===== config.mk =====
export PLATFORM = asap7
export DESIGN_NAME = ahb_sram_slave
export DESIGN_NICKNAME = d
export VERILOG_FILES = /design/src/rtl/ahb_sram_slave_pkg.sv /design/src/rtl/ahb_sram_slave_strobe.sv /design/src/rtl/ahb_sram_slave.sv
export SDC_FILE = /design/constraint.sdc
export NUM_CORES = 1
export LEC_CHECK = 0
export ABC_AREA = 1
export BUFFER_PORTS_ARGS = -buffer_cell BUFx3_ASAP7_75t_R
export CORE_ASPECT_RATIO = 1.25
export CORE_MARGIN = 1
export CORE_UTILIZATION = 41
export CORNER = BC
export DETAILED_ROUTE_END_ITERATION = 7
export PLACE_DENSITY = 0.82
export SYNTH_ARGS = -nofsm -noshare
export SYNTH_HDL_FRONTEND = slang
export SYNTH_HIERARCHICAL = 1
export SYNTH_MINIMUM_KEEP_SIZE = 0
export SYNTH_SLANG_ARGS = --single-unit

===== constraint.sdc =====
# times in ps, capacitances in fF
create_clock -name clk -period 260 [get_ports clk]
set_clock_uncertainty 20 [all_clocks]
set_input_delay 26 -clock clk [delete_from_list [all_inputs] [get_ports clk]]
set_output_delay 26 -clock clk [all_outputs]
set_load 2 [all_outputs]

===== src/rtl/ahb_sram_slave_pkg.sv =====
// rtl/ahb_sram_slave_pkg.sv - shared AHB bus widths, transfer codes and slave state encodings
//
// Bus-width macros are shared with the master interfaces; the package carries
// the HTRANS/HSIZE/HRESP codes and the slave FSM state constants.
`ifndef HADDR_BUS
`define HADDR_BUS 31:0
`endif
`ifndef HDATA_BUS
`define HDATA_BUS 31:0
`endif

package ahb_sram_slave_pkg;
  localparam logic [1:0] HTRANS_NONSEQ = 2'b10;
  localparam logic [1:0] HTRANS_SEQ    = 2'b11;

  localparam logic [2:0] HSIZE_BYTE = 3'b000;
  localparam logic [2:0] HSIZE_HALF = 3'b001;
  localparam logic [2:0] HSIZE_WORD = 3'b010;

  localparam logic HRESP_OKAY  = 1'b0;
  localparam logic HRESP_ERROR = 1'b1;

  localparam logic [2:0] ST_IDLE = 3'd0;
  localparam logic [2:0] ST_WR   = 3'd1;
  localparam logic [2:0] ST_RD   = 3'd2;
  localparam logic [2:0] ST_ERR1 = 3'd3;
  localparam logic [2:0] ST_ERR2 = 3'd4;
endpackage


===== src/rtl/ahb_sram_slave_strobe.sv =====
// rtl/ahb_sram_slave_strobe.sv - little-endian byte-lane enables and alignment check
//
// Ports:
//   hsize - AHB transfer size
//   addr  - low two bits of the byte address
//   be    - byte enables, bit i = byte lane i
//   err   - unsupported size or misaligned transfer
module ahb_byte_strobe
  import ahb_sram_slave_pkg::*;
(
  input  logic [2:0] hsize,
  input  logic [1:0] addr,
  output logic [3:0] be,
  output logic       err
);

  always_comb begin
    be  = 4'b0000;
    err = 1'b0;
    case (hsize)
      HSIZE_BYTE: be = 4'b0001 << addr;
      HSIZE_HALF: begin
        be  = addr[1] ? 4'b1100 : 4'b0011;
        err = addr[0];
      end
      HSIZE_WORD: begin
        be  = 4'b1111;
        err = (addr != 2'b00);
      end
      default: err = 1'b1;
    endcase
  end

endmodule


===== src/rtl/ahb_sram_slave.sv =====
// rtl/ahb_sram_slave.sv - AHB-Lite responder fronting a 1-cycle-latency single-port SRAM
//
// Ports:
//   clk, rst_n            - clock, asynchronous active-low reset
//   slv_h*_i              - AHB-Lite address/data phase inputs (hburst/hprot ignored)
//   slv_hreadyout_o       - slave ready, slv_hresp_o - OKAY/ERROR, slv_hrdata_o - read data
//   ram_ce/we/be/addr/wdata_o - SRAM request, ram_rdata_i - SRAM data one cycle after a read
//
// Every SRAM access is issued from the data phase, so an address phase that
// overlaps a previous data phase never competes for the SRAM port.
module ahb_sram_slave
  import ahb_sram_slave_pkg::*;
#(
  parameter int RAM_AW      = 12,
  parameter int WAIT_STATES = 0
) (
  input  logic                clk,
  input  logic                rst_n,
  input  logic                slv_hsel_i,
  input  logic [1:0]          slv_htrans_i,
  input  logic [`HADDR_BUS]   slv_haddr_i,
  input  logic                slv_hwrite_i,
  input  logic [2:0]          slv_hsize_i,
  input  logic [2:0]          slv_hburst_i,
  input  logic [3:0]          slv_hprot_i,
  input  logic [`HDATA_BUS]   slv_hwdata_i,
  input  logic                slv_hready_i,
  output logic                slv_hreadyout_o,
  output logic                slv_hresp_o,
  output logic [`HDATA_BUS]   slv_hrdata_o,
  output logic                ram_ce_o,
  output logic                ram_we_o,
  output logic [3:0]          ram_be_o,
  output logic [RAM_AW-1:0]   ram_addr_o,
  output logic [31:0]         ram_wdata_o,
  input  logic [31:0]         ram_rdata_i
);

  // The counter carries one spare bit so the extra read-data cycle still
  // fits when WAIT_STATES is at its maximum of 7.
  localparam logic [3:0] CNT_LAST  = 4'(WAIT_STATES);
  localparam logic [3:0] CNT_RDATA = 4'(WAIT_STATES + 1);

  logic [2:0]        state;
  logic [3:0]        cnt;
  logic [RAM_AW-1:0] addr_l;
  logic [3:0]        be_l;
  logic [3:0]        be_s;
  logic              err_s;
  logic              accept;
  logic              done;
  logic              wr_go;
  logic              rd_go;
  logic              rd_data;

  // Only the word index and byte offset matter; range decode lives in the fabric.
  logic unused_inputs;
  assign unused_inputs = ^{slv_hburst_i, slv_hprot_i, slv_haddr_i[31:RAM_AW+2]};

  ahb_byte_strobe u_strobe (
    .hsize (slv_hsize_i),
    .addr  (slv_haddr_i[1:0]),
    .be    (be_s),
    .err   (err_s)
  );

  assign accept = slv_hsel_i & slv_hready_i &
                  ((slv_htrans_i == HTRANS_NONSEQ) | (slv_htrans_i == HTRANS_SEQ));

  // done marks the last cycle of the current data phase (hreadyout high).
  always_comb begin
    done = 1'b1;
    case (state)
      ST_WR:   done = (cnt == CNT_LAST);
      ST_RD:   done = (cnt == CNT_RDATA);
      ST_ERR1: done = 1'b0;
      default: done = 1'b1;
    endcase
  end

  always_ff @(posedge clk or negedge rst_n) begin
    if (!rst_n) begin
      state  <= ST_IDLE;
      cnt    <= 4'd0;
      addr_l <= '0;
      be_l   <= 4'b0000;
    end else if (done) begin
      if (accept) begin
        cnt    <= 4'd0;
        addr_l <= slv_haddr_i[RAM_AW+1:2];
        be_l   <= be_s;
        state  <= err_s ? ST_ERR1 : (slv_hwrite_i ? ST_WR : ST_RD);
      end else begin
        state <= ST_IDLE;
      end
    end else if (state == ST_ERR1) begin
      state <= ST_ERR2;
    end else begin
      cnt <= cnt + 4'd1;
    end
  end

  assign wr_go   = (state == ST_WR) && (cnt == CNT_LAST);
  assign rd_go   = (state == ST_RD) && (cnt == CNT_LAST);
  assign rd_data = (state == ST_RD) && (cnt == CNT_RDATA);

  // SRAM request signals are zero outside an access so reset clears them at once.
  assign slv_hreadyout_o = done;
  assign slv_hresp_o     = ((state == ST_ERR1) || (state == ST_ERR2)) ? HRESP_ERROR : HRESP_OKAY;
  assign slv_hrdata_o    = rd_data ? ram_rdata_i : 32'h0;
  assign ram_ce_o        = wr_go | rd_go;
  assign ram_we_o        = wr_go;
  assign ram_be_o        = wr_go ? be_l : 4'b0000;
  assign ram_addr_o      = (wr_go | rd_go) ? addr_l : '0;
  assign ram_wdata_o     = wr_go ? slv_hwdata_i : 32'h0;

endmodule


==> flow_summary.yaml, run 1 <==
critical_path:
  critPathMaxStageDelay_ps: 56
  end_kind: "output port"
  startpoint_type: "register"
  cp_max_fo: 13
  path_class: "register to output port"
  reg2reg_to: "addr_l[6]"
  cp.depth: 6
  required_ps: 214
  rr_worst_depth: 9
  r2r_slack_ps: 37
  path_cells: "NAND2x1, NOR2x1, AND2x2, AO21x2, AND2x2, BUFx3"
  r2r-start: "cnt[0]"
  cp_slowest_cell: "DFFASRHQNx1"
  startpoint: "state[2]"
  cp_data_arrival_time_ps: 208
  crit_buf_inv: 1
  cp_top_family: "simple AND/OR/NAND/NOR gates"
  path_common_cell: "AND2x2"
placement:
  dpl_worst_slack_ps: 17.2
  io_buffers: 170
  placed_cell_area_sq_um: 47.0
  dpl.hpwl_um: 737
  gp_congestion: 0.558
hold_path:
  worstHoldStart: "slv_haddr_i[2]"
  holdPathStages: 4
  hold_path_class: "primary input to register"
  min_to: "addr_l[0]"
grt:
  grt.total_usage_pct: 9.20
  overflow: 0
  grt_max_degree: 39
  grt_pass1_vias: 2939
  grt_pass1_wl_mm: 1.36
logic_synthesis:
  synth_top_area_share_pct: 28.9
  synth_xor_area_share_pct: 1.06
  ys_types: 26
  synth_comb_area_leader: "simple AND/OR/NAND/NOR gates"
  yosysTopAreaCell: "DFFASRHQNx1"
  synthMostInstantiatedCell: "AND3x1"
  ys_seq_area_share_pct: 28.9
  postSynth.asyncResetShare_pct: 100
  synth_cells: 260
  syn_area_sq_um: 30.2
  ys_top_cells_by_count: "AND3x1 (68), INVx1 (32), NOR2x1 (27), DFFASRHQNx1 (23), AO21x1 (19)"
  synth_warnings: 33
  synth_compound_area_share_pct: 12.7
  synth_ff_type: "DFFASRHQNx1"
  synth_fa_ha_area_share_pct: 0
  synth-simple-area-share_pct: 46.2
  ys_ff_latch: 23
  synth_area_per_cell_sq_um: 0.116
  ys_top_cells_by_area: "DFFASRHQNx1 (29%), AND3x1 (20%), NOR2x1 (7.8%)"
clock_network:
  tritoncts: "done"
  htreeDepth: 1
  clkSlewWorstSetupHoldPaths_ps: 29
  clockRootBuffer: "BUFx2"
  cts_buffer_depth: 2
  cts.sink_count: 23
  cts_buffers: 3
  clock_latency_ps: 35
sta:
  finalSetupViolCount: 0
  hold_viol_final: 0
  fmax_mhz: 3930
  hold_slack_ps: 1.84
  worstMarginPinSlew_ps: 77.1
  tns_ps: 0
  rsz0062_at_grt: "true"
  min_period_over_period_pct: 97.9
  post-route-worst-setup-slack_ps: 5.56
  min_period_ps: 254
  finalMaxSlewViolations: 0
  slew_headroom_pct: 75.9
floorplanning:
  die_area_sq_um: 112
  design.core.area_sq_um: 72.0
  start_util_pct: 42.0
  die_height_um: 11.6
  num_rows: 35
  num_io_pins: 197
  die_w_um: 9.68
routing:
  num_vias: 3053
  initialDrtViolationCount: 83
  antenna_left: 0
  viasPerCell: 5.57
  drt_first_pass_iters: 4
  drt_wl_total_um: 892
  drc: 0
  post_drt_wl_per_cell_um: 1.63
cells_and_area:
  fin_area_sq_um: 50.3
  drive_above_1_share_pct: 53.3
  diodes: 0
  syn_to_final_growth_pct: 66.6
  fin_nets: 592
pwr:
  finalPower_w: 0.000701
  pwr_density_cell_nw_per_um2: 13900
  leakage_nw: 32.7
  peakVddDrop_uv: 3680
status:
  status: "complete, no violations"
job:
  drv_cap: 0
==> flip-flops by register name, indices dropped and copies added (netlist names) <==
register and cells:
addr_l 12, be_l 4, cnt 4, state 3
==> timing repair <==
item,4_1_cts,5_1_grt
setup buffers,2,3
pin swaps,1,4
gates resized for setup,4,4
hold buffers,30,1
endpoints found under the setup margin,47,75
hold endpoints to repair,39,2
==> how the worst max path moves through the flow <==
stage / endpoint / slack (ps)
CTS: ram_addr_o[0] / 1
global placement: ram_addr_o[0] / 20
finish: ram_addr_o[2] / 6
detailed placement: ram_addr_o[0] / 17
global route: ram_addr_o[5] / -4
floorplan: ram_addr_o[10] / 43
==> worst min-delay path, stage by stage <==
cell	delay [ps]
BUFx2	10
BUFx3	11
BUFx2	12
AO21x1	14
==> kinds of logic after synthesis <==
group           after synthesis
flops                        23
xor+xnor                      2
compound gates               37
buf+inv                      55
other cells                   1
simple gates                142
==> placed cells by master, fill, tap and decap left out, types with 9 or more instances in the layout <==
master / netlist / final
INVx1: 32 / 31
DFFASRHQNx1: 23 / 23
BUFx2: 15 / 34
NOR2x1: 27 / 26
BUFx3: 2 / 177
AO21x1: 19 / 18
AND3x1: 68 / 68
AND2x2: 13 / 13
NAND2x1: 10 / 9
NAND2x2: 8 / 9
TIEHIx1: 1 / 23
==> per-stage QoR <==
stage	utilization [%]	cells
after detailed placement	65.3	508
final	70.0	548
after floorplan	-	282
after global routing	70.0	548
after global placement	65.3	508
after CTS	69.4	544
==> metal layers <==
layer | up-vias | part of all wire, % | wire (um) | track usage (%)
M1 | 1252 | - | - | -
M2 | 1527 | 33 | 295 | 20.5
M3 | 209 | 45 | 402 | 17.8
M4 | 65 | 16 | 141 | 3.27
M5 | 0 | 5.8 | 52 | 3.56
M6 | 0 | 0 | 0 | 0
M7 | - | 0 | 0 | 0
==> area by class of cell <==
class                      count  area [sq um]
fill                         385          21.6
multi-input combinational    181          18.3
timing repair buffer         212          18.2
sequential                    23          8.72
tap                           70          2.04
inverter                      35          1.62
tie                           23          1.01
clock buffer                   4         0.452
==> power by group <==
group / switching (W) / internal, W / total (W) / leakage (nW)
logic: 0.000244 / 0.000200 / 0.000443 / 29.8
clock network: 0.0000409 / 0.0000418 / 0.0000827 / 0.359
registers: 0.0000256 / 0.000149 / 0.000175 / 2.53
Note: power is estimated with default switching activity, not from simulation.
==> inputs of run 2 (changes only) <==
- GPL_TIMING_DRIVEN: default -> 0
==> run 2 against run 1 <==
  * Combinational power grew 13%
  * Non-clock buffer count grew 24
  * Utilization grew 3.1 points
  * Hold slack lost 1.1 ps
  * Critical path depth grew 1
  * Fmax grew 0.25%
  * Sequential power is essentially flat
  * Worst setup slack gained 0.63 ps
==> flow_summary.yaml, run 2 (same netlist as run 1, synthesis figures left out) <==
cells_and_area:
  syn_to_final_growth_pct: 73.9
  final_common_cell: "BUFx3"
  reg_top3: "addr_l (12), be_l (4), cnt (4)"
  mostFrequentLayoutCells: "BUFx3 (189), AND3x1 (68), BUFx2 (45), INVx1 (31), NOR2x1 (26)"
  diodes: 0
  final_cells: 572
  drive_above_1_share_pct: 56.0
  fin_nets: 616
  largest_register_ffs: 12
  regMostFlops: "addr_l"
sta:
  worstMarginPinSlew_ps: 81.2
  fmax_mhz: 3940
  tns_ps: 0
  hold_viol_final: 0
  finalMaxSlewViolations: 0
  min_period_ps: 254
  rsz0062_at_grt: "true"
  min_period_over_period_pct: 97.6
  post-route-worst-setup-slack_ps: 6.20
  finalSetupViolCount: 0
  slew_headroom_pct: 74.6
job:
  drv_cap: 0
floorplanning:
  start_util_pct: 42.0
  num_rows: 35
  die_w_um: 9.68
  die_height_um: 11.6
  num_io_pins: 197
  die_area_sq_um: 112
  design.core.area_sq_um: 72.0
clock_network:
  clock_latency_ps: 35
  cts_buffers: 3
  cts_buffer_depth: 2
  htreeDepth: 1
  tritoncts: "done"
  clkSlewWorstSetupHoldPaths_ps: 28
  clockRootBuffer: "BUFx2"
  cts.sink_count: 23
routing:
  wl_m2_um: 300
  drt_first_pass_iters: 3
  drc: 0
  drt_wl_total_um: 929
  m3_length_um: 415
  post_drt_wl_per_cell_um: 1.62
  antenna_left: 0
  num_vias: 3167
  viasPerCell: 5.54
  wl_m4_um: 164
  initialDrtViolationCount: 105
placement:
  placed_cells: 521
  dpl.hpwl_um: 777
  io_buffers: 169
  gp_congestion: 0.563
  dpl_worst_slack_ps: 21.5
grt:
  grt_max_degree: 24
  grt_pass1_vias: 3038
  grt_pass1_wl_mm: 1.45
  overflow: 0
  grt.total_usage_pct: 9.83
critical_path:
  cp_slowest_cell: "DFFASRHQNx1"
  rr_worst_depth: 9
  path_cells: "INVx2, NOR2x1, AND2x2, AO21x2, BUFx3, AND2x2, BUFx3"
  required_ps: 214
  cp_max_fo: 5
  endpoint: "ram_addr_o[4]"
  end_kind: "output port"
  reg2reg_to: "addr_l[7]"
  startpoint: "state[1]"
  cp_data_arrival_time_ps: 208
  r2r_slack_ps: 17
  critPathMaxStageDelay_ps: 53
  startpoint_type: "register"
  path_class: "register to output port"
  r2r-start: "state[2]"
pwr:
  leakage_nw: 34.9
  pwr_density_cell_nw_per_um2: 14400
  finalPower_w: 0.000754
  peakVddDrop_uv: 4210
hold_path:
  hold_path_class: "primary input to register"
status:
  status: "complete, no violations"
run 2: cell types whose count changed in the layout (fill, tap and decap cells not counted), sizes merged:
cell / before / now
BUF: 216 / 240
run 2: power breakdown:
part / leakage, nW / switching, W / total (W) / internal (W)
logic: 32.0 / 0.000258 / 0.000499 / 0.000240
registers: 2.53 / 0.0000244 / 0.000174 / 0.000149
clock network: 0.359 / 0.0000404 / 0.0000823 / 0.0000418
run 2: critical path: cells and delay by family (launching register included):
family,cells,cell delay [ps]
and+or+nand+nor,3,49
DFF,1,53
buffers and inverters,3,46
AOI/OAI and AO/OA,1,22
run 2: metal layers:
| layer | global-route usage, % | part of all wire, % | up-vias |
|---|---|---|---|
| M5 | 3.11 | 5.2 | 0 |
| M6 | 0 | 0 | 0 |
| M2 | 21.4 | 32 | 1553 |
| M7 | 0 | 0 | - |
| M3 | 20.2 | 45 | 253 |
| M4 | 3.23 | 18 | 61 |
| M1 | - | - | 1300 |
run 2: final cells by class:
class	instances	area, sq um
Inverter	35	1.62
Fill cell	384	19.4
Sequential cell	23	8.72
Clock buffer	4	0.452
Tap cell	70	2.04
Multi-Input combinational cell	181	18.4
Buffer	20	1.85
Tie cell	23	1.01
Timing Repair Buffer	216	18.5
run 2: timing repair:
action | 4_1_cts | 5_1_grt
hold endpoints to repair | 40 | 0
gates cloned | 1 | 0
pin swaps | 0 | 3
setup buffers | 9 | 4
endpoints found under the setup margin | 43 | 37
hold buffers | 33 | 0
resized for setup | 7 | 7
run 2: per-stage QoR:
step	area, sq um	hold WS, ps	utilization [%]
global route	52.5	0.225	73.0
finish	52.5	0.750	73.0
detailed placement	48.0	9.64	66.7
floorplan	31.2	-10.9	-
CTS	52.1	1.20	72.3
global placement	48.0	10.8	66.7
run 2: how the worst min path moves through the flow:
stage                          from  slack, ps  cells after the start   endpoint
global placement              rst_n         11                      1     cnt[3]
floorplan                     rst_n        -11                      0  addr_l[0]
global route        slv_htrans_i[1]        0.2                      5   state[1]
finish              slv_htrans_i[1]        0.8                      5   state[1]
CTS                 slv_htrans_i[1]          1                      5   state[1]
detailed placement            rst_n         10                      1   state[2]
==> inputs of run 3 (changes only) <==
- CORE_UTILIZATION: 41 -> 45
- PLACE_DENSITY: 0.82 -> 0.89
- clock period: 260 -> 330 ps (I/O delays scaled with it)
==> run 3 against run 2 <==
  * Cell area fell by 4.3%
  * Die area fell by 7.2%
  * Critical endpoint is now ram_addr_o[2]
  * Global-route usage rose by 0.90 points
==> flow_summary.yaml, run 3 (same netlist as run 1, synthesis figures left out) <==
sta:
  min_period_over_period_pct: 87.6
  worstMarginPinSlew_ps: 76.8
  slew_headroom_pct: 76.0
  rsz0062_at_grt: "false"
  tns_ps: 0
  finalSetupViolCount: 0
  hold_viol_final: 0
  min_period_ps: 289
  post-route-worst-setup-slack_ps: 40.9
  finalMaxSlewViolations: 0
  fmax_mhz: 3460
  hold_slack_ps: 0.929
floorplanning:
  num_rows: 33
  design.core.area_sq_um: 65.0
  start_util_pct: 46.5
  die_area_sq_um: 104
  num_io_pins: 197
  die_height_um: 11.2
  die_w_um: 9.33
critical_path:
  required_ps: 277
  critPathMaxStageDelay_ps: 65
  path_cells: "NAND2x2, NOR2x1, BUFx2, AO21x1, BUFx3, AND2x2, BUFx3"
  cp_max_fo: 10
  reg2reg_to: "addr_l[7]"
  path_class: "register to output port"
  end_kind: "output port"
  path_common_cell: "BUFx3"
  cp_data_arrival_time_ps: 236
  r2r-start: "state[1]"
  rr_worst_depth: 8
  crit_buf_inv: 3
  startpoint_type: "register"
  r2r_slack_ps: 97
  cp_slowest_cell: "DFFASRHQNx1"
  cp_top_family: "flip-flops"
placement:
  io_buffers: 169
  gp_congestion: 0.549
  placed_cell_area_sq_um: 47.9
  dpl_worst_slack_ps: 83.4
  dpl.hpwl_um: 799
clock_network:
  htreeDepth: 1
  cts_buffers: 3
  clkSlewWorstSetupHoldPaths_ps: 28
  tritoncts: "done"
  clock_latency_ps: 35
  clockRootBuffer: "BUFx2"
  cts_setup_buffers: 0
  cts_buffer_depth: 2
  cts.sink_count: 23
cells_and_area:
  fin_nets: 596
  mostFrequentLayoutCells: "BUFx3 (171), AND3x1 (68), BUFx2 (45), INVx1 (32), NOR2x1 (27)"
  fin_area_sq_um: 50.3
  syn_to_final_growth_pct: 66.5
  diodes: 0
  regMostFlops: "addr_l"
  fill_cells: 345
  drive_above_1_share_pct: 52.9
  final_common_cell: "BUFx3"
  reg_top3: "addr_l (12), be_l (4), cnt (4)"
  largest_register_ffs: 12
status:
  status: "complete, no violations"
hold_path:
  min_to: "state[1]"
  worstHoldStart: "slv_hwrite_i"
  hold_path_class: "primary input to register"
  holdPathStages: 5
routing:
  num_vias: 3123
  drc: 0
  drt_wl_total_um: 924
  viasPerCell: 5.70
  post_drt_wl_per_cell_um: 1.69
  m3_length_um: 399
  initialDrtViolationCount: 37
  top_layer: "M5"
  drt_first_pass_iters: 2
  wl_m4_um: 159
  antenna_left: 0
  wl_m2_um: 325
pwr:
  power_frac_seq_pct: 24.5
  pwr_density_cell_nw_per_um2: 11200
  power.share.clock_pct: 11.4
  pwr-share-comb_pct: 64.1
  leakage_nw: 32.4
  p_switching_w: 0.000246
  switching_share_pct: 43.6
  peakVddDrop_uv: 2530
  internal_power_w: 0.000318
  finalPower_w: 0.000564
job:
  drv_cap: 0
grt:
  grt_max_degree: 24
  grt_pass1_wl_mm: 1.45
  overflow: 0
  grt.total_usage_pct: 10.7
  grt_pass1_vias: 2904
run 3: how the worst max path moves through the flow:
stage / start / end / slack [ps] / cells past startpoint
2_1_floorplan: cnt[1] / ram_addr_o[10] / 106 / 6
3_3_place_gp: cnt[1] / ram_addr_o[2] / 85 / 7
3_5_place_dp: cnt[2] / ram_addr_o[2] / 83 / 7
4_1_cts: cnt[2] / ram_addr_o[2] / 40 / 7
5_1_grt: cnt[1] / ram_addr_o[3] / 31 / 7
6_report: cnt[1] / ram_addr_o[2] / 41 / 7
run 3: what timing repair did:
action,CTS,global route
hold buffers,27,0
gates resized for setup,0,0
hold endpoints to repair,36,0
run 3: power by group through the flow:
stage | registers (W) | clock network, W | logic, W
final | 0.000138 | 0.0000644 | 0.000361
after global routing | 0.000140 | 0.0000677 | 0.000377
after CTS | 0.000138 | 0.0000654 | 0.000361
after detailed placement | 0.000141 | 0 | 0.000354
after global placement | 0.000140 | 0 | 0.000350
after floorplan | 0.000139 | 0 | 0.000249
run 3: per-stage QoR:
step,std cells,utilization [%]
after global routing,548,77.4
after detailed placement,517,73.7
after floorplan,282,-
after CTS,548,77.4
final,548,77.4
after global placement,517,73.7
run 3: worst reg2reg max path: stages (launching register included):
cell,delay (ps)
DFFASRHQNx1,52
INVx2,14
NAND2x2,15
NOR2x2,18
NAND2x2,19
AOI21x1,31
BUFx6f,29
NOR2x1,10
AO21x1,13
run 3: final cells by class:
cell class / count / area (sq um) / share of cell area, %
well taps: 66 / 1.92 / 3.83
flip-flops and latches: 23 / 8.72 / 17.3
tie cells: 23 / 1.01 / 2.00
multi-input cells: 181 / 18.1 / 36.1
plain buffers: 20 / 1.71 / 3.39
inverters: 35 / 1.60 / 3.19
clock buffers: 4 / 0.452 / 0.899
repair buffers: 196 / 16.8 / 33.3
run 3: layer usage:
layer  GRT usage (%)  vias up
M1                 -     1260
M2              24.7     1533
M3              20.6      274
M4              3.99       56
M5              3.31        0
M6                 0        0
M7                 0        -
